This run uses the ASAP7 PDK with modified .lib files. The gates' delay, capacitance and power values were changed, so the results differ from those of the original ASAP7. The other PDK files (.lef, .gds, wire RC) are unchanged.

**src/rtl/seq_detect_scheduler_if.sv**
```systemverilog
// Channel-side bundle of the detect scheduler: per-channel request/bit inputs,
// one-hot grant back to the sources, and the registered detect event.
interface seq_detect_scheduler_if #(
    parameter int NCH = 4,
    parameter int CHW = 2
);
    logic [NCH-1:0] req;
    logic [NCH-1:0] bits;
    logic [NCH-1:0] ack;
    logic           out;
    logic [CHW-1:0] out_ch;

    modport master (output req, output bits, input ack, input out, input out_ch);
    modport slave  (input req, input bits, output ack, output out, output out_ch);
endinterface

```
**src/rtl/seq_detect_scheduler.sv**
```systemverilog
// One shared consecutive-ones detector serving NCH serial channels, granting
// one requester per cycle in round-robin order with a saturating run count each.
module seq_detect_scheduler #(
    parameter int             NCH         = 4,
    parameter int             CHW         = 2,
    parameter int             CW          = 3,
    parameter logic [CW-1:0]  DEFAULT_LEN = 3
) (
    input  logic          clock,
    input  logic          reset,
    input  logic          enable,
    input  logic          cfg_load,
    input  logic [CW-1:0] cfg_len,
    output logic          busy,
    seq_detect_scheduler_if.slave sif
);
    localparam logic [0:0] IDLE = 1'b0;
    localparam logic [0:0] RUN  = 1'b1;

    logic [0:0]     state_reg;
    logic [0:0]     state_next;
    logic [CW-1:0]  len_reg;
    logic [CW-1:0]  cnt_reg [NCH];
    logic [CHW-1:0] ptr_reg;
    logic           out_reg;
    logic [CHW-1:0] out_ch_reg;

    logic [CHW-1:0] cand;
    logic [CHW-1:0] grant_idx;
    logic           grant_any;
    logic           grant_vld;
    logic           bit_sel;
    logic [CW-1:0]  cnt_sel;
    logic [CW-1:0]  cnt_next;
    logic           hit;
    logic           cfg_apply;
    logic [CW-1:0]  len_eff;

    // Search starts just after the last winner; k == NCH wraps back onto ptr
    // itself so a lone requester is still found.
    always_comb begin
        cand      = '0;
        grant_idx = ptr_reg;
        grant_any = 1'b0;
        for (int k = 1; k <= NCH; k++) begin
            cand = ptr_reg + CHW'(k);
            if (!grant_any && sif.req[cand]) begin
                grant_any = 1'b1;
                grant_idx = cand;
            end
        end
    end

    assign grant_vld = grant_any && (state_reg == RUN) && enable;

    for (genvar gi = 0; gi < NCH; gi++) begin : g_ack
        assign sif.ack[gi] = grant_vld && (grant_idx == CHW'(gi));
    end

    // Count never exceeds len_reg, so the +1 cannot wrap.
    always_comb begin
        bit_sel  = sif.bits[grant_idx];
        cnt_sel  = cnt_reg[grant_idx];
        cnt_next = '0;
        if (bit_sel) begin
            cnt_next = (cnt_sel >= len_reg) ? len_reg : cnt_sel + CW'(1);
        end
        hit = grant_vld && bit_sel && (cnt_next == len_reg);
    end

    assign cfg_apply  = (state_reg == IDLE) && cfg_load;
    assign len_eff    = (cfg_len == '0) ? CW'(1) : cfg_len;
    assign state_next = enable ? RUN : IDLE;

    always_ff @(posedge clock or negedge reset) begin
        if (!reset) begin
            state_reg  <= IDLE;
            len_reg    <= DEFAULT_LEN;
            ptr_reg    <= CHW'(NCH - 1);
            out_reg    <= 1'b0;
            out_ch_reg <= '0;
            for (int i = 0; i < NCH; i++) begin
                cnt_reg[i] <= '0;
            end
        end else begin
            state_reg <= state_next;
            out_reg   <= hit;
            if (hit) begin
                out_ch_reg <= grant_idx;
            end
            if (grant_vld) begin
                ptr_reg <= grant_idx;
            end
            if (cfg_apply) begin
                len_reg <= len_eff;
                for (int i = 0; i < NCH; i++) begin
                    cnt_reg[i] <= '0;
                end
            end else if (grant_vld) begin
                cnt_reg[grant_idx] <= cnt_next;
            end
        end
    end

    assign busy       = (state_reg == RUN);
    assign sif.out    = out_reg;
    assign sif.out_ch = out_ch_reg;
endmodule
```
**src/flat_wrapper.sv**
```systemverilog
// flat-port wrapper written by rule: the top's interface ports become plain ports
module seq_detect_scheduler_flat 
#(
    parameter int             NCH         = 4,
    parameter int             CHW         = 2,
    parameter int             CW          = 3,
    parameter logic [CW-1:0]  DEFAULT_LEN = 3
)
  (clock, reset, enable, cfg_load, cfg_len, busy, sif_req, sif_bits, sif_ack, sif_out, sif_out_ch);
  seq_detect_scheduler_if #(.NCH(NCH), .CHW(CHW)) sif_i ();
  input  logic clock;
  input  logic reset;
  input  logic enable;
  input  logic cfg_load;
  input  logic [CW-1:0] cfg_len;
  output logic busy;
  input wire logic [$bits(sif_i.req)-1:0] sif_req;
  input wire logic [$bits(sif_i.bits)-1:0] sif_bits;
  output wire logic [$bits(sif_i.ack)-1:0] sif_ack;
  output wire logic [$bits(sif_i.out)-1:0] sif_out;
  output wire logic [$bits(sif_i.out_ch)-1:0] sif_out_ch;
  assign sif_i.req = sif_req;
  assign sif_i.bits = sif_bits;
  assign sif_ack = sif_i.ack;
  assign sif_out = sif_i.out;
  assign sif_out_ch = sif_i.out_ch;
  seq_detect_scheduler #(.NCH(NCH), .CHW(CHW), .CW(CW), .DEFAULT_LEN(DEFAULT_LEN)) u_core (.clock(clock), .reset(reset), .enable(enable), .cfg_load(cfg_load), .cfg_len(cfg_len), .busy(busy), .sif(sif_i));
endmodule
```
**config.mk**
```make
export PLATFORM = asap7
export DESIGN_NAME = seq_detect_scheduler_flat
export DESIGN_NICKNAME = d
export VERILOG_FILES = /design/src/rtl/seq_detect_scheduler_if.sv /design/src/rtl/seq_detect_scheduler.sv /design/src/flat_wrapper.sv
export SDC_FILE = /design/constraint.sdc
export NUM_CORES = 1
export LEC_CHECK = 0
export BC_NLDM_LIB_FILES = /design/modified/asap7sc7p5t_AO_RVT_FF_nldm_211120.lib /design/modified/asap7sc7p5t_INVBUF_RVT_FF_nldm_220122.lib /design/modified/asap7sc7p5t_OA_RVT_FF_nldm_211120.lib /design/modified/asap7sc7p5t_SIMPLE_RVT_FF_nldm_211120.lib /design/modified/asap7sc7p5t_SEQ_RVT_FF_nldm_220123.lib
export BUFFER_PORTS_ARGS = -buffer_cell BUFx4_ASAP7_75t_R
export CAP_MARGIN = 15
export CORE_MARGIN = 2
export CORE_UTILIZATION = 62
export CORNER = BC
export CTS_CLUSTER_SIZE = 20
export DETAILED_ROUTE_END_ITERATION = 8
export PLACE_DENSITY = 0.93
export SLEW_MARGIN = 20
export SYNTH_ARGS = -nofsm -noshare
export SYNTH_HDL_FRONTEND = slang
export SYNTH_SLANG_ARGS = --single-unit
```
**constraint.sdc**
```tcl
# times in ps, capacitances in fF
create_clock -name clock -period 900 [get_ports clock]
set_input_delay 45 -clock clock [delete_from_list [all_inputs] [get_ports clock]]
set_output_delay 45 -clock clock [all_outputs]
set_load 1 [all_outputs]
```
**asap7_excerpts/config.mk**
```make
# Excerpt of asap7/config.mk
# A value set with ?= is a default, which the design's own settings replace.
export DONT_USE_CELLS          = *x1p*_ASAP7* *xp*_ASAP7*
export DONT_USE_CELLS          += SDF* ICG*
export IO_PLACER_H             ?= M4
export IO_PLACER_V             ?= M5
export MIN_ROUTING_LAYER       ?= M2
export MIN_CLK_ROUTING_LAYER   ?= M4
export MAX_ROUTING_LAYER       ?= M7
```
**asap7_excerpts/tech.lef**
```lef
# Excerpt of asap7/lef/asap7_tech_1x_201209.lef
LAYER M1
  TYPE ROUTING ;
  DIRECTION VERTICAL ;
  PITCH 0.036 ;
  WIDTH 0.018 ;
END M1
LAYER M2
  TYPE ROUTING ;
  DIRECTION HORIZONTAL ;
  WIDTH 0.018 ;
  PITCH 0.045 0.036 ;
END M2
LAYER M3
  TYPE ROUTING ;
  DIRECTION VERTICAL ;
  PITCH 0.036 ;
  WIDTH 0.018 ;
END M3
LAYER M4
  TYPE ROUTING ;
  DIRECTION HORIZONTAL ;
  PITCH 0.048 ;
  WIDTH 0.024 ;
END M4
LAYER M5
  TYPE ROUTING ;
  DIRECTION VERTICAL ;
  PITCH 0.048 ;
  WIDTH 0.024 ;
END M5
LAYER M6
  TYPE ROUTING ;
  DIRECTION HORIZONTAL ;
  PITCH 0.064 ;
  WIDTH 0.032 ;
END M6
LAYER M7
  TYPE ROUTING ;
  DIRECTION VERTICAL ;
  PITCH 0.064 ;
  WIDTH 0.032 ;
  TYPE ROUTING ;
  DIRECTION VERTICAL ;
END M7
# Excerpt of asap7/lef/asap7sc7p5t_28_R_1x_220121a.lef
SITE asap7sc7p5t
  CLASS CORE ;
  SIZE 0.054 BY 0.270 ;
END asap7sc7p5t
```
**asap7_excerpts/setRC.tcl**
```tcl
# Excerpt of asap7/setRC.tcl
# Resistance in kohm and capacitance in fF, per um of wire. Final timing uses extracted values instead.
set_layer_rc -layer M2 -resistance 4.62311E-02 -capacitance 1.84542E-01
set_layer_rc -layer M3 -resistance 3.63251E-02 -capacitance 1.53955E-01
set_layer_rc -layer M4 -resistance 2.03083E-02 -capacitance 1.89434E-01
set_layer_rc -layer M5 -resistance 1.93005E-02 -capacitance 1.71593E-01
set_layer_rc -layer M6 -resistance 1.18619E-02 -capacitance 1.76146E-01
set_layer_rc -layer M7 -resistance 1.25311E-02 -capacitance 1.47030E-01
set_wire_rc -signal -resistance 3.23151E-02 -capacitance 1.73323E-01
set_wire_rc -clock -resistance 5.13971E-02 -capacitance 1.44549E-01
```
**asap7_excerpts/modified/cells.lib**
```liberty
/* modified .lib: these are not the original PDK's values */
/* An excerpt, not the whole library; the values are the modified ones that the flow read. It holds,
   for a selection of cell families, the type with the most instances after synthesis (run 1). It
   also covers part of the worst setup path after synthesis (run 1). Some of that path's arcs have
   their delay table, with only the index points near the path's slews and loads. Of an arc's
   conditions, only those that set its delay on the path are kept. Further tables are examples, with
   their first few index points only. All files have the units and conditions of the first.
   Everything else is left out. */
/* /design/modified/asap7sc7p5t_AO_RVT_FF_nldm_211120.lib (modified) */
library (asap7sc7p5t_AO_RVT_FF_nldm_211120) {
  delay_model : table_lookup;
  capacitive_load_unit (1,ff);
  leakage_power_unit : "1pW";
  time_unit : "1ps";
  voltage_unit : "1V";
  nom_voltage : 0.77;
  lu_table_template (delay_template_7x7_x1) {
    variable_1 : input_net_transition;
    variable_2 : total_output_net_capacitance;
  }
  cell (AO21x1_ASAP7_75t_R) {
    area : 0.08748;
    leakage_power () {
      value : 56.5904;
    }
    pin (Y) {
      direction : output;
      function : "(A1 * A2) + (B)";
    }
    pin (A1) {
      direction : input;
      capacitance : 0.713009;
    }
    pin (A2) {
      direction : input;
      capacitance : 0.729299;
    }
    pin (B) {
      direction : input;
      capacitance : 0.729632;
    }
  }
  cell (AOI21x1_ASAP7_75t_R) {
    area : 0.11664;
    pin (Y) {
      direction : output;
      function : "(!A1 * !B) + (!A2 * !B)";
      timing () {
        related_pin : "B";
        timing_sense : negative_unate;
        timing_type : combinational;
        when : "(A1 * !A2)";
        cell_rise (delay_template_7x7_x1) {
          index_1 ("5, 10, 20");
          index_2 ("1.44, 2.88");
          values ( \
            "10.3226, 14.4196", \
            "11.9492, 16.0218", \
            "15.1016, 19.4912" \
          );
        }
      }
    }
    pin (A1) {
      direction : input;
      capacitance : 1.42576;
    }
    pin (A2) {
      direction : input;
      capacitance : 1.25324;
    }
    pin (B) {
      direction : input;
      capacitance : 1.42786;
    }
  }
}
/* /design/modified/asap7sc7p5t_INVBUF_RVT_FF_nldm_220122.lib (modified) */
library (asap7sc7p5t_INVBUF_RVT_FF_nldm_211120) {
  lu_table_template (delay_template_7x7_x1) {
    variable_1 : input_net_transition;
    variable_2 : total_output_net_capacitance;
  }
  power_lut_template (power_template_7x7_x1) {
    variable_1 : input_transition_time;
    variable_2 : total_output_net_capacitance;
  }
  cell (BUFx6f_ASAP7_75t_R) {
    area : 0.1458;
    leakage_power () {
      value : 133.074;
    }
    pin (Y) {
      direction : output;
      function : "A";
      timing () {
        related_pin : "A";
        timing_sense : positive_unate;
        timing_type : combinational;
        cell_rise (delay_template_7x7_x1) {
          index_1 ("5, 10, 20, 40");
          index_2 ("5.76, 11.52, 23.04");
          values ( \
            "14.1661, 17.3974, 23.3321", \
            "15.8898, 19.093, 25.0253", \
            "18.7001, 21.9172, 27.8854", \
            "22.5733, 25.871, 31.8372" \
          );
        }
      }
    }
    pin (A) {
      direction : input;
      capacitance : 1.34649;
    }
  }
  cell (INVx1_ASAP7_75t_R) {
    area : 0.04374;
    leakage_power () {
      value : 16.6343;
    }
    pin (Y) {
      direction : output;
      function : "!A";
      timing () {
        related_pin : "A";
        timing_sense : negative_unate;
        timing_type : combinational;
        cell_rise (delay_template_7x7_x1) {
          index_1 ("5, 10");
          index_2 ("0.72, 1.44");
          values ( \
            "4.94214, 6.82132", \
            "6.34855, 8.42151" \
          );
        }
      }
      internal_power () {
        related_pin : "A";
        rise_power (power_template_7x7_x1) {
          index_1 ("5, 10");
          index_2 ("0.72, 1.44, 2.88");
          values ( \
            "0.165481, 0.17043, 0.174491", \
            "0.15933, 0.162308, 0.165323" \
          );
        }
      }
    }
    pin (A) {
      direction : input;
      capacitance : 0.670042;
    }
  }
}
/* /design/modified/asap7sc7p5t_OA_RVT_FF_nldm_211120.lib (modified) */
library (asap7sc7p5t_OA_RVT_FF_nldm_211120) {
  lu_table_template (delay_template_7x7_x1) {
    variable_1 : input_net_transition;
    variable_2 : total_output_net_capacitance;
  }
  power_lut_template (power_template_7x7_x1) {
    variable_1 : input_transition_time;
    variable_2 : total_output_net_capacitance;
  }
  cell (OA21x2_ASAP7_75t_R) {
    area : 0.10206;
    pin (Y) {
      direction : output;
      function : "(A1 * B) + (A2 * B)";
      timing () {
        related_pin : "A2";
        timing_sense : positive_unate;
        timing_type : combinational;
        cell_rise (delay_template_7x7_x1) {
          index_1 ("20, 40");
          index_2 ("1.44, 2.88, 5.76");
          values ( \
            "24.7281, 27.9695, 33.5607", \
            "29.5022, 32.8283, 38.507" \
          );
        }
      }
    }
    pin (A1) {
      direction : input;
      capacitance : 0.624541;
    }
    pin (A2) {
      direction : input;
      capacitance : 0.654975;
    }
    pin (B) {
      direction : input;
      capacitance : 0.642684;
    }
  }
  cell (OAI21x1_ASAP7_75t_R) {
    area : 0.11664;
    leakage_power () {
      value : 58.6077;
    }
    pin (Y) {
      direction : output;
      function : "(!A1 * !A2) + (!B)";
      internal_power () {
        related_pin : "B";
        when : "(!A1 * A2)";
        rise_power (power_template_7x7_x1) {
          index_1 ("5, 10, 20");
          index_2 ("0.72, 1.44, 2.88");
          values ( \
            "0.390048, 0.39759, 0.40808", \
            "0.381012, 0.385563, 0.395179", \
            "0.38112, 0.384574, 0.388172" \
          );
        }
      }
    }
    pin (A1) {
      direction : input;
      capacitance : 1.2516;
    }
    pin (A2) {
      direction : input;
      capacitance : 1.08971;
    }
    pin (B) {
      direction : input;
      capacitance : 1.39268;
    }
  }
}
/* /design/modified/asap7sc7p5t_SIMPLE_RVT_FF_nldm_211120.lib (modified) */
library (asap7sc7p5t_SIMPLE_RVT_FF_nldm_250407) {
  lu_table_template (delay_template_7x7) {
    variable_1 : input_net_transition;
    variable_2 : total_output_net_capacitance;
  }
  cell (AND3x1_ASAP7_75t_R) {
    area : 0.08748;
    cell_leakage_power : 45.7824;
    leakage_power () {
      value : 45.7824;
    }
    pin (Y) {
      direction : output;
      function : "(A * B * C)";
    }
    pin (A) {
      direction : input;
      capacitance : 0.607589;
    }
    pin (B) {
      direction : input;
      capacitance : 0.569576;
    }
    pin (C) {
      direction : input;
      capacitance : 0.600238;
    }
  }
  cell (AND3x4_ASAP7_75t_R) {
    area : 0.20412;
    pin (Y) {
      direction : output;
      function : "(A * B * C)";
      timing () {
        related_pin : "C";
        timing_sense : positive_unate;
        timing_type : combinational;
        cell_fall (delay_template_7x7) {
          index_1 ("40, 80");
          index_2 ("2.88, 5.76");
          values ( \
            "36.9883, 39.9981", \
            "48.1043, 51.3871" \
          );
        }
      }
    }
    pin (A) {
      direction : input;
      capacitance : 1.00929;
    }
    pin (B) {
      direction : input;
      capacitance : 0.96786;
    }
    pin (C) {
      direction : input;
      capacitance : 1.00086;
    }
  }
  cell (NAND2x1_ASAP7_75t_R) {
    area : 0.08748;
    cell_leakage_power : 51.116;
    leakage_power () {
      value : 51.116;
    }
    pin (Y) {
      direction : output;
      function : "(!A) + (!B)";
      timing () {
        related_pin : "A";
        timing_sense : negative_unate;
        timing_type : combinational;
        cell_rise (delay_template_7x7) {
          index_1 ("5, 10");
          index_2 ("0.72, 1.44");
          values ( \
            "10.6243, 13.3674", \
            "12.8698, 15.6292" \
          );
        }
      }
    }
    pin (A) {
      direction : input;
      capacitance : 1.14372;
    }
    pin (B) {
      direction : input;
      capacitance : 1.14538;
    }
  }
  cell (NOR2x1_ASAP7_75t_R) {
    area : 0.08748;
    cell_leakage_power : 25.6888;
    leakage_power () {
      value : 25.6888;
    }
    pin (Y) {
      direction : output;
      function : "(!A * !B)";
    }
    pin (A) {
      direction : input;
      capacitance : 1.10033;
    }
    pin (B) {
      direction : input;
      capacitance : 1.11523;
    }
  }
  cell (NOR3x2_ASAP7_75t_R) {
    area : 0.2916;
    pin (Y) {
      direction : output;
      function : "(!A * !B * !C)";
      timing () {
        related_pin : "A";
        timing_sense : negative_unate;
        timing_type : combinational;
        cell_rise (delay_template_7x7) {
          index_1 ("10, 20");
          index_2 ("5.76, 11.52");
          values ( \
            "21.9974, 33.95", \
            "26.4972, 38.503" \
          );
        }
      }
    }
    pin (A) {
      direction : input;
      capacitance : 2.92947;
    }
    pin (B) {
      direction : input;
      capacitance : 2.86379;
    }
    pin (C) {
      direction : input;
      capacitance : 2.6582;
    }
  }
  cell (OR3x1_ASAP7_75t_R) {
    area : 0.08748;
    cell_leakage_power : 74.2628;
    leakage_power () {
      value : 74.2628;
    }
    pin (Y) {
      direction : output;
      function : "(A) + (B) + (C)";
      timing () {
        related_pin : "A";
        timing_sense : positive_unate;
        timing_type : combinational;
        cell_rise (delay_template_7x7) {
          index_1 ("5, 10, 20");
          index_2 ("0.72, 1.44");
          values ( \
            "9.78582, 11.8248", \
            "11.1644, 13.2059", \
            "13.0473, 15.1183" \
          );
        }
      }
    }
    pin (A) {
      direction : input;
      capacitance : 0.745212;
    }
    pin (B) {
      direction : input;
      capacitance : 0.699033;
    }
    pin (C) {
      direction : input;
      capacitance : 0.736746;
    }
  }
  cell (TIEHIx1_ASAP7_75t_R) {
    area : 0.04374;
    cell_leakage_power : 0.484314;
    leakage_power () {
      value : 0.484314;
    }
    pin (H) {
      direction : output;
      function : "1";
    }
  }
  cell (XNOR2x1_ASAP7_75t_R) {
    area : 0.17496;
    cell_leakage_power : 79.6316;
    leakage_power () {
      value : 79.6316;
    }
    pin (Y) {
      direction : output;
      function : "(A * B) + (!A * !B)";
    }
    pin (A) {
      direction : input;
      capacitance : 1.89978;
    }
    pin (B) {
      direction : input;
      capacitance : 1.92014;
    }
  }
  cell (XNOR2x2_ASAP7_75t_R) {
    area : 0.16038;
    pin (Y) {
      direction : output;
      function : "(A * B) + (!A * !B)";
      timing () {
        related_pin : "B";
        timing_sense : negative_unate;
        timing_type : combinational;
        when : "!A";
        cell_fall (delay_template_7x7) {
          index_1 ("10, 20, 40, 80");
          index_2 ("1.44, 2.88, 5.76");
          values ( \
            "36.5793, 40.2566, 46.2921", \
            "39.292, 42.971, 49.0202", \
            "43.0449, 46.6902, 52.6874", \
            "48.2983, 51.9161, 57.9384" \
          );
        }
      }
    }
    pin (A) {
      direction : input;
      capacitance : 1.22293;
    }
    pin (B) {
      direction : input;
      capacitance : 1.1462;
    }
  }
}
/* /design/modified/asap7sc7p5t_SEQ_RVT_FF_nldm_220123.lib (modified) */
library (asap7sc7p5t_SEQ_RVT_FF_nldm_220123) {
  lu_table_template (delay_template_7x7) {
    variable_1 : input_net_transition;
    variable_2 : total_output_net_capacitance;
  }
  power_lut_template (passive_power_template_7x1) {
    variable_1 : input_transition_time;
  }
  cell (DFFASRHQNx1_ASAP7_75t_R) {
    area : 0.37908;
    leakage_power () {
      value : 129.656;
    }
    pin (QN) {
      direction : output;
      function : "IQN";
      timing () {
        related_pin : "CLK";
        timing_sense : non_unate;
        timing_type : rising_edge;
        cell_rise (delay_template_7x7) {
          index_1 ("5, 10");
          index_2 ("0.72, 1.44, 2.88");
          values ( \
            "39.8994, 43.7139, 50.0098", \
            "41.5357, 45.3611, 51.6601" \
          );
        }
      }
    }
    pin (CLK) {
      direction : input;
      capacitance : 0.447805;
      internal_power () {
        when : "(!D * !RESETN * !SETN * !QN)";
        rise_power (passive_power_template_7x1) {
          index_1 ("5, 10");
          values ( \
            "0.270945, 0.267025" \
          );
        }
      }
    }
    pin (D) {
      direction : input;
      capacitance : 0.554852;
    }
    pin (RESETN) {
      direction : input;
      capacitance : 0.714589;
    }
    pin (SETN) {
      direction : input;
      capacitance : 1.03637;
    }
    ff (IQN,IQNN) {
      clear : "!SETN";
      clocked_on : "CLK";
      next_state : "!D";
      preset : "!RESETN";
    }
  }
}
```
(results with the modified .lib)
### After elaboration in Yosys (flattened, before gate mapping)

Cells that the tools add are included.
Widths: inputs -> output; s select.

* bits in registers: 21
* bits of input ports: 15
* output and inout port bits: 8
* word-level logic and storage cells: 76

* add/subtract/negate cells: 4
* magnitude comparators: 8
* equality and inequality tests: 4
* muxes and demuxes: 30
* bitwise operators: 2
* reductions and logical operators: 19

Operators with widths (number)
* $mux 12: 2
* $mux 3: 6
* $lt 2x3->1 const B: 5
* $logic_and 1x1->1: 13
* $bwmux 12: 1
* $bmux 1 s2: 5
* $mux 1: 10
* $mux 2: 4
* $bmux 3 s2: 1
* $demux 3 s2: 1
* $add 2x2->2 const B: 2
* $eq 2x2->1 const B: 2
* $add 3x1->3 const B: 1
* $eq 3x3->1: 1
* $ge 3x3->1: 1
* $ge 3x3->1 const B: 1
* $logic_not 1->1: 3
* $logic_not 3->1: 1
* $lt 3x1->1 const B: 1
* $not 2->3: 1
* $add 2x1->2 const B: 1
* $eq 2x1->1 const B: 1
* $logic_not 2->1: 1
* $reduce_bool 2->1: 1
* $not 1->1: 1

### Logic depth before layout (Yosys ltp)

Gate-level depths: netlist (run 1).

* depth in word-level cells: 23
* gate-level depth with buffers: 11
* depth with buffers taken out: 9

### Worst setup path after synthesis (run 1)

OpenSTA, ideal clock, no wires.

* kind: flip-flop to flip-flop
* start: reg u_core.ptr_reg[1]
* end: reg u_core.cnt_reg[1] in the netlist's numbering
* setup time: 16.0 ps
* arrival: 315.8 ps
* required time: 884.0 ps
* setup slack: 568.1 ps
* stages on the path, launching flop included: 12
* path buffers: 2
* clock period less this slack: 331.9 ps
* path through: DFFASRHQNx1 -> BUFx6f -> AND2x4 -> AO21x2 -> BUFx6f -> AOI221x1 -> AND3x4 -> NOR3x2 -> XNOR2x2 -> AO31x2 -> AOI21x1 -> OA21x2

* word-level cells in the longest chain between the ends: 23
* elaborated cells between the ends (all ways): 46

Ends and longest elaborated chain
* from (decl): RTL line seq_detect_scheduler.sv:24 `logic [CHW-1:0] ptr_reg;`
* from (signal assigned): RTL line seq_detect_scheduler.sv:79 `ptr_reg <= CHW'(NCH - 1);`
* from (signal assigned): RTL line seq_detect_scheduler.sv:92 `ptr_reg <= grant_idx;`
* $add 2x1->2: RTL line seq_detect_scheduler.sv:46 `cand = ptr_reg + CHW'(k);`
* $bmux 1 s2: RTL line seq_detect_scheduler.sv:47 `if (!grant_any && sif.req[cand]) begin`
* $mux 1 (implied by the code): RTL line seq_detect_scheduler.sv:47
* $mux 1: RTL line seq_detect_scheduler.sv:47
* $logic_not 1->1: RTL line seq_detect_scheduler.sv:47
* $logic_and 1x1->1: RTL line seq_detect_scheduler.sv:47
* $mux 1: RTL line seq_detect_scheduler.sv:47
* $logic_not 1->1: RTL line seq_detect_scheduler.sv:47
* [... 6 more ...]
* $bmux 3 s2: RTL line seq_detect_scheduler.sv:63 `cnt_sel = cnt_reg[grant_idx];`
* $mux 3 (implied by the code) (2 in a row): RTL line seq_detect_scheduler.sv:63
* $add 3x1->3 or $ge 3x3->1 (tied branches): RTL line seq_detect_scheduler.sv:66 `cnt_next = (cnt_sel >= len_reg) ? len_reg : cnt_sel + CW'(1);`
* $mux 3: RTL line seq_detect_scheduler.sv:66
* $mux 3: RTL line seq_detect_scheduler.sv:65 `if (bit_sel) begin`
* $bwmux 12: RTL line seq_detect_scheduler.sv:100 `cnt_reg[grant_idx] <= cnt_next;`
* $mux 12: RTL line seq_detect_scheduler.sv:99 `end else if (grant_vld) begin`
* $mux 12: RTL line seq_detect_scheduler.sv:94 `if (cfg_apply) begin`
* to (signal, indexed assignment): RTL line seq_detect_scheduler.sv:100
* to (decl): RTL line seq_detect_scheduler.sv:23 `logic [CW-1:0] cnt_reg [NCH];`

Several ways; a longest one is shown, not always the timed one. The select of a mux whose other input is x is not followed.
A chain may end at the register's enable or synchronous reset.

### Worst setup path after layout (run 1)

* start: reg u_core.ptr_reg[0]
* end: reg u_core.out_ch_reg[0] (netlist: u_core.sif.out_ch[0])

* word-level cells in the longest chain between the ends: 22
* elaborated cells between the ends (all ways): 40

Ends and longest elaborated chain
* $add 2x1->2: RTL line seq_detect_scheduler.sv:46
* $bmux 1 s2: RTL line seq_detect_scheduler.sv:47
* $mux 1 (implied by the code): RTL line seq_detect_scheduler.sv:47
* $mux 1: RTL line seq_detect_scheduler.sv:47
* $logic_not 1->1: RTL line seq_detect_scheduler.sv:47
* $logic_and 1x1->1: RTL line seq_detect_scheduler.sv:47
* $mux 1: RTL line seq_detect_scheduler.sv:47
* $logic_not 1->1: RTL line seq_detect_scheduler.sv:47
* [... 6 more ...]
* $bmux 3 s2: RTL line seq_detect_scheduler.sv:63
* $mux 3 (implied by the code) (2 in a row): RTL line seq_detect_scheduler.sv:63
* $add 3x1->3 or $ge 3x3->1 (tied branches): RTL line seq_detect_scheduler.sv:66
* $mux 3: RTL line seq_detect_scheduler.sv:66
* $mux 3: RTL line seq_detect_scheduler.sv:65
* $eq 3x3->1: RTL line seq_detect_scheduler.sv:68 `hit = grant_vld && bit_sel && (cnt_next == len_reg);`
* $logic_and 1x1->1 (*): RTL line seq_detect_scheduler.sv:68
* via u_core.hit: RTL line seq_detect_scheduler.sv:35 `logic hit;`
* to (signal assigned): RTL line seq_detect_scheduler.sv:89 `out_ch_reg <= grant_idx;`
* to (decl): RTL line seq_detect_scheduler.sv:26 `logic [CHW-1:0] out_ch_reg;`

Mark *: on every way through the listed nets, which the timed path passes. The rest lies on a longest branch. The select of a mux whose other input is x is not followed.

### The excerpt's cells in the synthesized netlist (run 1)

Instances and area
* DFFASRHQNx1: number 21, area of all instances 7.961 µm²
* INVx1: number 20, area of all instances 0.875 µm²
* OAI21x1: number 13, area of all instances 1.516 µm²
* OA21x2: number 13, area of all instances 1.327 µm²
* AO21x1: number 10, area of all instances 0.875 µm²
* AND3x1: number 9, area of all instances 0.787 µm²
* OR3x1: number 9, area of all instances 0.787 µm²
* NAND2x1: number 8, area of all instances 0.700 µm²
* BUFx6f: number 4, area of all instances 0.583 µm²
* NOR2x1: number 3, area of all instances 0.262 µm²
* NOR3x2: number 2, area of all instances 0.583 µm²
* AOI21x1: number 2, area of all instances 0.233 µm²
* AND3x4: number 1, area of all instances 0.204 µm²
* XNOR2x1: number 1, area of all instances 0.175 µm²
* XNOR2x2: number 1, area of all instances 0.160 µm²
* TIEHIx1: number 1, area of all instances 0.044 µm²
* other types (21): number 44, area of all instances 5.919 µm²
* total: number 162, area of all instances 22.993 µm²

### Worst setup path after synthesis (run 1), arc by arc

OpenSTA, ideal clock, no wires.

* kind: flip-flop to flip-flop
* clock arrival at the launching flip-flop: 0.0 ps

Arcs
* DFFASRHQNx1: timing arc CLK to QN, edges rise to rise, input slew 0.0 ps, load capacitance 1.35 fF, cell delay 41.6 ps, arrival at the output 41.6 ps
* BUFx6f: timing arc A to Y, edges rise to rise, input slew 19.2 ps, load capacitance 7.98 fF, cell delay 19.7 ps, arrival at the output 61.3 ps
* AND2x4: timing arc A to Y, edges rise to rise, input slew 12.8 ps, load capacitance 1.45 fF, cell delay 16.8 ps, arrival at the output 78.1 ps
* AO21x2: timing arc B to Y, edges rise to rise, input slew 7.3 ps, load capacitance 1.35 fF, cell delay 13.5 ps, arrival at the output 91.6 ps
* BUFx6f: timing arc A to Y, edges rise to rise, input slew 9.0 ps, load capacitance 6.65 fF, cell delay 16.0 ps, arrival at the output 107.7 ps
* AOI221x1: timing arc B1 to Y, edges rise to fall, input slew 11.0 ps, load capacitance 4.98 fF, cell delay 32.0 ps, arrival at the output 139.7 ps
* AND3x4: timing arc C to Y, edges fall to fall, input slew 64.1 ps, load capacitance 4.65 fF, cell delay 45.6 ps, arrival at the output 185.3 ps
* NOR3x2: timing arc A to Y, edges fall to rise, input slew 14.6 ps, load capacitance 5.91 fF, cell delay 24.4 ps, arrival at the output 209.7 ps
* XNOR2x2: timing arc B to Y, edges rise to fall, input slew 38.5 ps, load capacitance 1.32 fF, cell delay 42.5 ps, arrival at the output 252.2 ps
* AO31x2: timing arc A3 to Y, edges fall to fall, input slew 12.4 ps, load capacitance 4.01 fF, cell delay 22.3 ps, arrival at the output 274.5 ps
* AOI21x1: timing arc B to Y, edges fall to rise, input slew 14.7 ps, load capacitance 2.77 fF, cell delay 17.3 ps, arrival at the output 291.8 ps
* OA21x2: timing arc A2 to Y, edges rise to rise, input slew 25.6 ps, load capacitance 0.55 fF, cell delay 24.1 ps, arrival at the output 315.8 ps

* arrival: 315.8 ps
* required time: 884.0 ps
* setup slack: 568.1 ps

(results with the modified .lib)
==> reports/qor.csv, run 1 <==
metric;value;unit
status;finished clean;
CORE AREA;34.0;sq um
Num CTS Buffers;3;
Final Max Tran Viols;0;
reg2reg path depth;9;
RSZ-0062 raised after global routing;false;
Max FO, Critical Path;12;
synth unique cells;37;
Setup WS pre-CTS;508;ps
post-route clock skew;3.17;ps
Finished Cell Area;26.8;sq um
WP data required;925;ps
Max Freq;2500;MHz
Tcrit/Tclk final;44.4;%
max_slew headroom;69.6;%
drt first pass iters;4;
Worst R2R Setup Slack;500;ps
clk buf depth;2;
Iter 0 DRT Violations;33;
Synth Register Bits;21;
routed wl M4;54;microns
Worst setup EP type;flip-flop;
final WL;470;microns
total power;0.164;mW
P&R area growth vs syn;16.6;%
H-Tree Level Count;1;
routed vias;1702;
final hold slack;7.80;ps
R2R Path Start;u_core.ptr_reg[0];
fraction of layout cells with a size suffix above 1;33.3;%
vias per inst;7.00;
CP Launch Type;flip-flop;
synthesized instance count;162;
I/O Buffers;22;
pin count of the biggest net entering global routing;22;
# IOs;23;
M2 Wirelength;157;microns
Mean Syn Cell Area;0.142;sq um
leak pwr;8.68;nW
Setup Buffers After CTS;0;
Max VDD drop;1.61;mV
# rows;21;
Resized Gates After CTS;0;
Setup CP Type;flip-flop to flip-flop;
max FFs per register;12;
Max-cap violations;0;
GRT Overall Usage;5.68;%
Post-DP Area;26.5;sq um
register area share after synthesis;34.6;%
vias in the first global route;1562;
max incr delay on CP;85;ps
Hold Fails Final Rpt;0;
CP arrival;425;ps
Routed Antenna Nets;0;
M3 WL;242;microns
Routed wire per std cell;1.93;microns
Hold Crit Class;input pin to async pin;
most repeated library cell on the critical path;OA21x2;
total grt overflow;0;
die area;102;sq um
routability congestion estimate;0.530;
final worst slack;500;ps
setup_tns;0;ps
FF-to-FF End;u_core.sif.out_ch[0];
setup violators final;0;
initial core utilization;67.7;%
clock sink count;21;
Detail Placement HPWL;376;microns
worst path cell trace;AND2x2 > OA21x2 > NAND2x1 > OA21x2 > NOR3x2 > XNOR2x1 > OR4x1 > AOI22x1 > OA21x2;
Final nets;217;
Tightest Pin Transition;97.3;ps
die height;10.1;microns
die span in x;10.1;microns
Post-CTS Hold Buffers;0;
CTS tree;done;
Root Buffer;BUFx2;
Crit-path slowest cell;DFFASRHQNx1;
PD cells;6110;nW/um^2
clock latency on the worst-skew pair;38;ps
Clock Pin Slew Worst Setup and Hold Paths;28;ps
YS warnings;1;
n_diodes;0;
critical path startpoint;u_core.ptr_reg[0];
global-route wire length before repair;759;microns
mapped cell area;23.0;sq um
minimum clock period;400;ps
Residual DRC;0;
[how the worst max path moves through the flow]
| stage | to | slack, ps | depth (start not counted) |
|---|---|---|---|
| 6_report | u_core.sif.out_ch[0] | 500 | 9 |
| 5_1_grt | u_core.sif.out_ch[0] | 492 | 9 |
| 4_1_cts | u_core.sif.out_ch[0] | 504 | 9 |
| 3_5_place_dp | u_core.sif.out_ch[0] | 508 | 9 |
| 3_3_place_gp | u_core.sif.out_ch[0] | 514 | 9 |
| 2_1_floorplan | u_core.cnt_reg[1] | 568 | 11 |
[cell type report]
type / instances / area (sq um)
Timing Repair Buffer: 22 / 2.25
Tap cell: 42 / 1.22
Inverter: 20 / 0.875
Sequential cell: 21 / 7.96
Multi-Input combinational cell: 113 / 13.3
Tie cell: 21 / 0.919
Clock buffer: 4 / 0.292
Fill cell: 182 / 7.17
[power breakdown]
group | switching, mW | total [mW] | internal [mW]
registers | 0.00936 | 0.0416 | 0.0323
clock network | 0.0102 | 0.0156 | 0.00536
logic | 0.0560 | 0.107 | 0.0506
total | 0.0755 | 0.164 | 0.0882
[critical path: cells and delay by family, from the launching register on]
family / cells / cell delay, ps
and+or+nand+nor: 4 / 155
AOI/OAI and AO/OA: 4 / 111
DFF: 1 / 85
xor gates and xnor gates: 1 / 32
[cell usage in the layout, fill, tap and decap left out, types with 3 or more instances in the layout]
master       instances
OA21x2              13
DFFASRHQNx1         21
AND3x1               9
BUFx2                4
AO221x1              3
NAND2x1              8
OAI21x1             13
BUFx4               22
AOI221x1             4
OR4x1                3
OA211x2              3
AND2x2               7
NOR2x1               3
OR3x1                9
AND3x2               3
INVx1               20
TIEHIx1             21
AO21x1              10
[cells in the mapped netlist]
library cell  number  area share (%)
DFFASRHQNx1       21              35
INVx1             20             3.8
OA21x2            13             5.8
OAI21x1           13             6.6
AO21x1            10             3.8
AND3x1             9             3.4
OR3x1              9             3.4
NAND2x1            8             3.0
AND2x2             7             2.7
AOI221x1           4             3.6
BUFx6f             4             2.5
AND3x2             3             1.3
AO221x1            3             1.9
NOR2x1             3             1.1
OA211x2            3             1.5
OR4x1              3             1.3
AO221x2            2             1.4
AO222x2            2             1.5
AOI211x1           2             1.5
AOI21x1            2             1.0
AOI22x1            2             1.3
BUFx2              2            0.63
NOR3x2             2             2.5
OA31x2             2             1.9
AND2x4             1            0.63
AND3x4             1            0.89
AND4x1             1            0.44
AO21x2             1            0.44
AO22x1             1            0.57
AO31x2             1             1.0
BUFx3              1            0.38
NAND2x2            1            0.63
NAND3x1            1            0.70
OR2x2              1            0.38
TIEHIx1            1            0.19
XNOR2x1            1            0.76
XNOR2x2            1            0.70
[kinds of logic after synthesis]
logic type / count (synthesis) / synth area share, %
other: 1 / 0.190
and+or+nand+nor: 50 / 22.6
xor gates and xnor gates: 2 / 1.46
buffers and inverters: 27 / 7.36
AOI/OAI and AO/OA: 61 / 33.8
DFF: 21 / 34.6
[routing by layer]
metal  GRT usage (%)  share of wire [%]  vias to the layer above
M1                 -                  -                      639
M2              12.8                 33                      922
M3              11.7                 51                      127
M4              1.41                 11                       14
M5              1.57                3.2                        0
M6                 0                  0                        0
M7                 0                  0                        -
[metrics by stage]
stage,std cells,util [%]
after floorplan,182,-
after global placement,239,78.0
after detailed placement,239,78.0
after CTS,243,78.9
after global routing,243,78.9
final,243,78.9
Power figures use the tool's default switching activity.
==> run 2, diff against run 1 <==
--- a/config.mk
+++ b/config.mk
@@ -9,11 +9,11 @@
 export BUFFER_PORTS_ARGS = -buffer_cell BUFx4_ASAP7_75t_R
 export CAP_MARGIN = 15
 export CORE_MARGIN = 2
-export CORE_UTILIZATION = 62
+export CORE_UTILIZATION = 52
 export CORNER = BC
 export CTS_CLUSTER_SIZE = 20
 export DETAILED_ROUTE_END_ITERATION = 8
-export PLACE_DENSITY = 0.93
+export PLACE_DENSITY = 0.84
 export SLEW_MARGIN = 20
 export SYNTH_ARGS = -nofsm -noshare
 export SYNTH_HDL_FRONTEND = slang
==> constraint.sdc (replaced) <==
# times in ps, capacitances in fF
create_clock -name clock -period 350 [get_ports clock]
set_input_delay 17.5 -clock clock [delete_from_list [all_inputs] [get_ports clock]]
set_output_delay 17.5 -clock clock [all_outputs]
set_load 1 [all_outputs]
(results with the modified .lib)
==> run 2 against run 1 <==
Combinational power rose to 3.0 times the previous value. Register-to-register slack worse by 490 ps. Critical path depth up 1. Fmax up 16%. Clock skew down 0.20 ps. Routed wire length up 11%. Core utilization down 10 points. Count of clock-buffer cells in the layout unchanged. Highest routed layer unchanged. First-iteration DRC count up 9.1%. Critical path type unchanged. Power rose to 2.8 times the previous value.
==> reports/qor.csv, run 2 (same netlist as run 1, synthesis figures left out) <==
metric;value;unit;change
final hold slack;9.15;ps;+1.35 ps
# IOs;23;;unchanged
initial core utilization;53.9;%;-14 points
I/O Buffers;22;;unchanged
M3 WL;283;microns;+17%
CP Launch Type;flip-flop;;
total grt overflow;0;;unchanged
Tcrit/Tclk final;98.5;%;+54 points
vias in the first global route;1690;;+8.2%
fraction of layout cells with a size suffix above 1;42.0;%;+8.6 points
RSZ-0062 raised after global routing;true;;
Clock Pin Slew Worst Setup and Hold Paths;27;ps;about the same
P&R area growth vs syn;27.3;%;
n_diodes;0;;unchanged
global-route wire length before repair;804;microns;+5.9%
routed wl M4;44;microns;-19%
post-route insts no fill;272;;+12%
Final nets;240;;+11%
GRT Overall Usage;5.50;%;-0.18 points
status;finished clean;;
routed vias;1851;;+8.8%
routability congestion estimate;0.523;;-1.2%
max_slew headroom;79.1;%;+9.5 points
Hold Crit Class;input pin to flip-flop;;
Final Max Tran Viols;0;;unchanged
pin count of the biggest net entering global routing;20;;-9.1%
Worst setup EP type;flip-flop;;
most frequent cells in the layout;BUFx4 (22), DFFASRHQNx1 (21), TIEHIx1 (21);;
Routed Antenna Nets;0;;unchanged
H-Tree Level Count;1;;unchanged
CP arrival;370;ps;-55 ps
max FFs per register;12;;unchanged
post-route clock skew;2.97;ps;-0.201 ps
Max FO, Critical Path;5;;-7
Max VDD drop;3.25;mV;+100%
minimum clock period;345;ps;-55.1 ps
M2 Wirelength;178;microns;+13%
CORE AREA;42.7;sq um;+26%
drt first pass iters;4;;unchanged
Max Freq;2900;MHz;+16%
final WL;523;microns;+11%
Iter 0 DRT Violations;36;;+9.1%
Routed wire per std cell;1.92;microns;-0.59%
leak pwr;9.65;nW;+11%
die span in x;10.6;microns;+5.6%
vias per inst;6.81;;-2.8%
most common cell after layout, fill and taps aside;BUFx4;;
final worst slack;5.40;ps;-495 ps
Root Buffer;BUFx2;;
# rows;24;;+14%
Residual DRC;0;;unchanged
Setup CP Type;flip-flop to flip-flop;;
Tightest Pin Transition;66.8;ps;-30.5 ps
Num CTS Buffers;3;;unchanged
Detail Placement HPWL;402;microns;+7.0%
setup violators final;0;;unchanged
PD cells;15800;nW/um^2;+160%
placed cell count;252;;+5.4%
CTS tree;done;;
clock latency on the worst-skew pair;38;ps;about the same
Hold Fails Final Rpt;0;;unchanged
Max-cap violations;0;;unchanged
die area;113;sq um;+11%
Setup WS pre-CTS;-16.8;ps;-525 ps
clk buf depth;2;;unchanged
clock sink count;21;;unchanged
WP data required;375;ps;-550 ps
die height;10.6;microns;+5.6%
run 2: final cells by class:
type / count / area, sq um
inverter: 20 / 0.875
multi-input combinational: 113 / 13.6
timing repair buffer: 45 / 4.17
clock buffer: 4 / 0.292
tie: 21 / 0.919
fill: 186 / 13.4
sequential: 21 / 7.96
tap: 48 / 1.40
run 2: per-stage QoR:
step	cell area [sq um]	power [mW]	utilization (%)	TNS [ps]
6_report	29.3	0.462	68.5	0
3_5_place_dp	27.3	0.393	64.0	-131
5_1_grt	29.3	0.477	68.5	-9.56
3_3_place_gp	27.3	0.386	64.0	-59.9
4_1_cts	28.3	0.439	66.4	0
2_1_floorplan	23.9	0.350	-	0
run 2: power by group:
group	total (mW)	internal, mW	leakage, nW	switching (mW)
clock network	0.0397	0.0138	0.0887	0.0260
registers	0.103	0.0830	1.57	0.0202
logic	0.319	0.158	7.99	0.161
total	0.462	0.255	9.65	0.207
run 2: path summary, 6_finish.rpt:
path | slack [ps] | depth (start not counted) | startpoint | to
max | 5 | 10 | u_core.ptr_reg[1] | u_core.sif.out_ch[1]
min | 9 | 3 | cfg_len[2] | u_core.len_reg[2]
max reg2reg | 5 | 10 | u_core.ptr_reg[1] | u_core.sif.out_ch[1]
min reg2reg | 49 | 1 | u_core.len_reg[0] | u_core.len_reg[0]
max in group asynchronous | 269 | 5 | reset | u_core.ptr_reg[1]
min in group asynchronous | 10 | 4 | reset | u_core.len_reg[0]
run 2: worst max-delay path, stage by stage, from the launching register on:
cell and delay, ps:
DFFASRHQNx1 68, BUFx3 27, OR3x1 19, OA21x2 22, NAND2x2 21, OA21x2 32
NOR3x2 33, XNOR2x1 32, OR4x1 33, AOI22x1 19, OA21x2 25
run 2: timing repair:
item,4_1_cts,5_1_grt
setup buffers,2,8
setup endpoints to repair,10,10
cloned,0,0
endpoints found under the hold margin,22,0
gates resized for setup,2,4
pin swaps,2,14
hold buffers,6,0
run 2: layer usage:
layer	vias up	part of all wire, %	global-route usage (%)
M1	686	-	-
M2	1032	34	11.2
M3	115	54	12.3
M4	18	8.4	1.33
M5	0	3.3	1.55
M6	0	0	0
M7	-	0	0
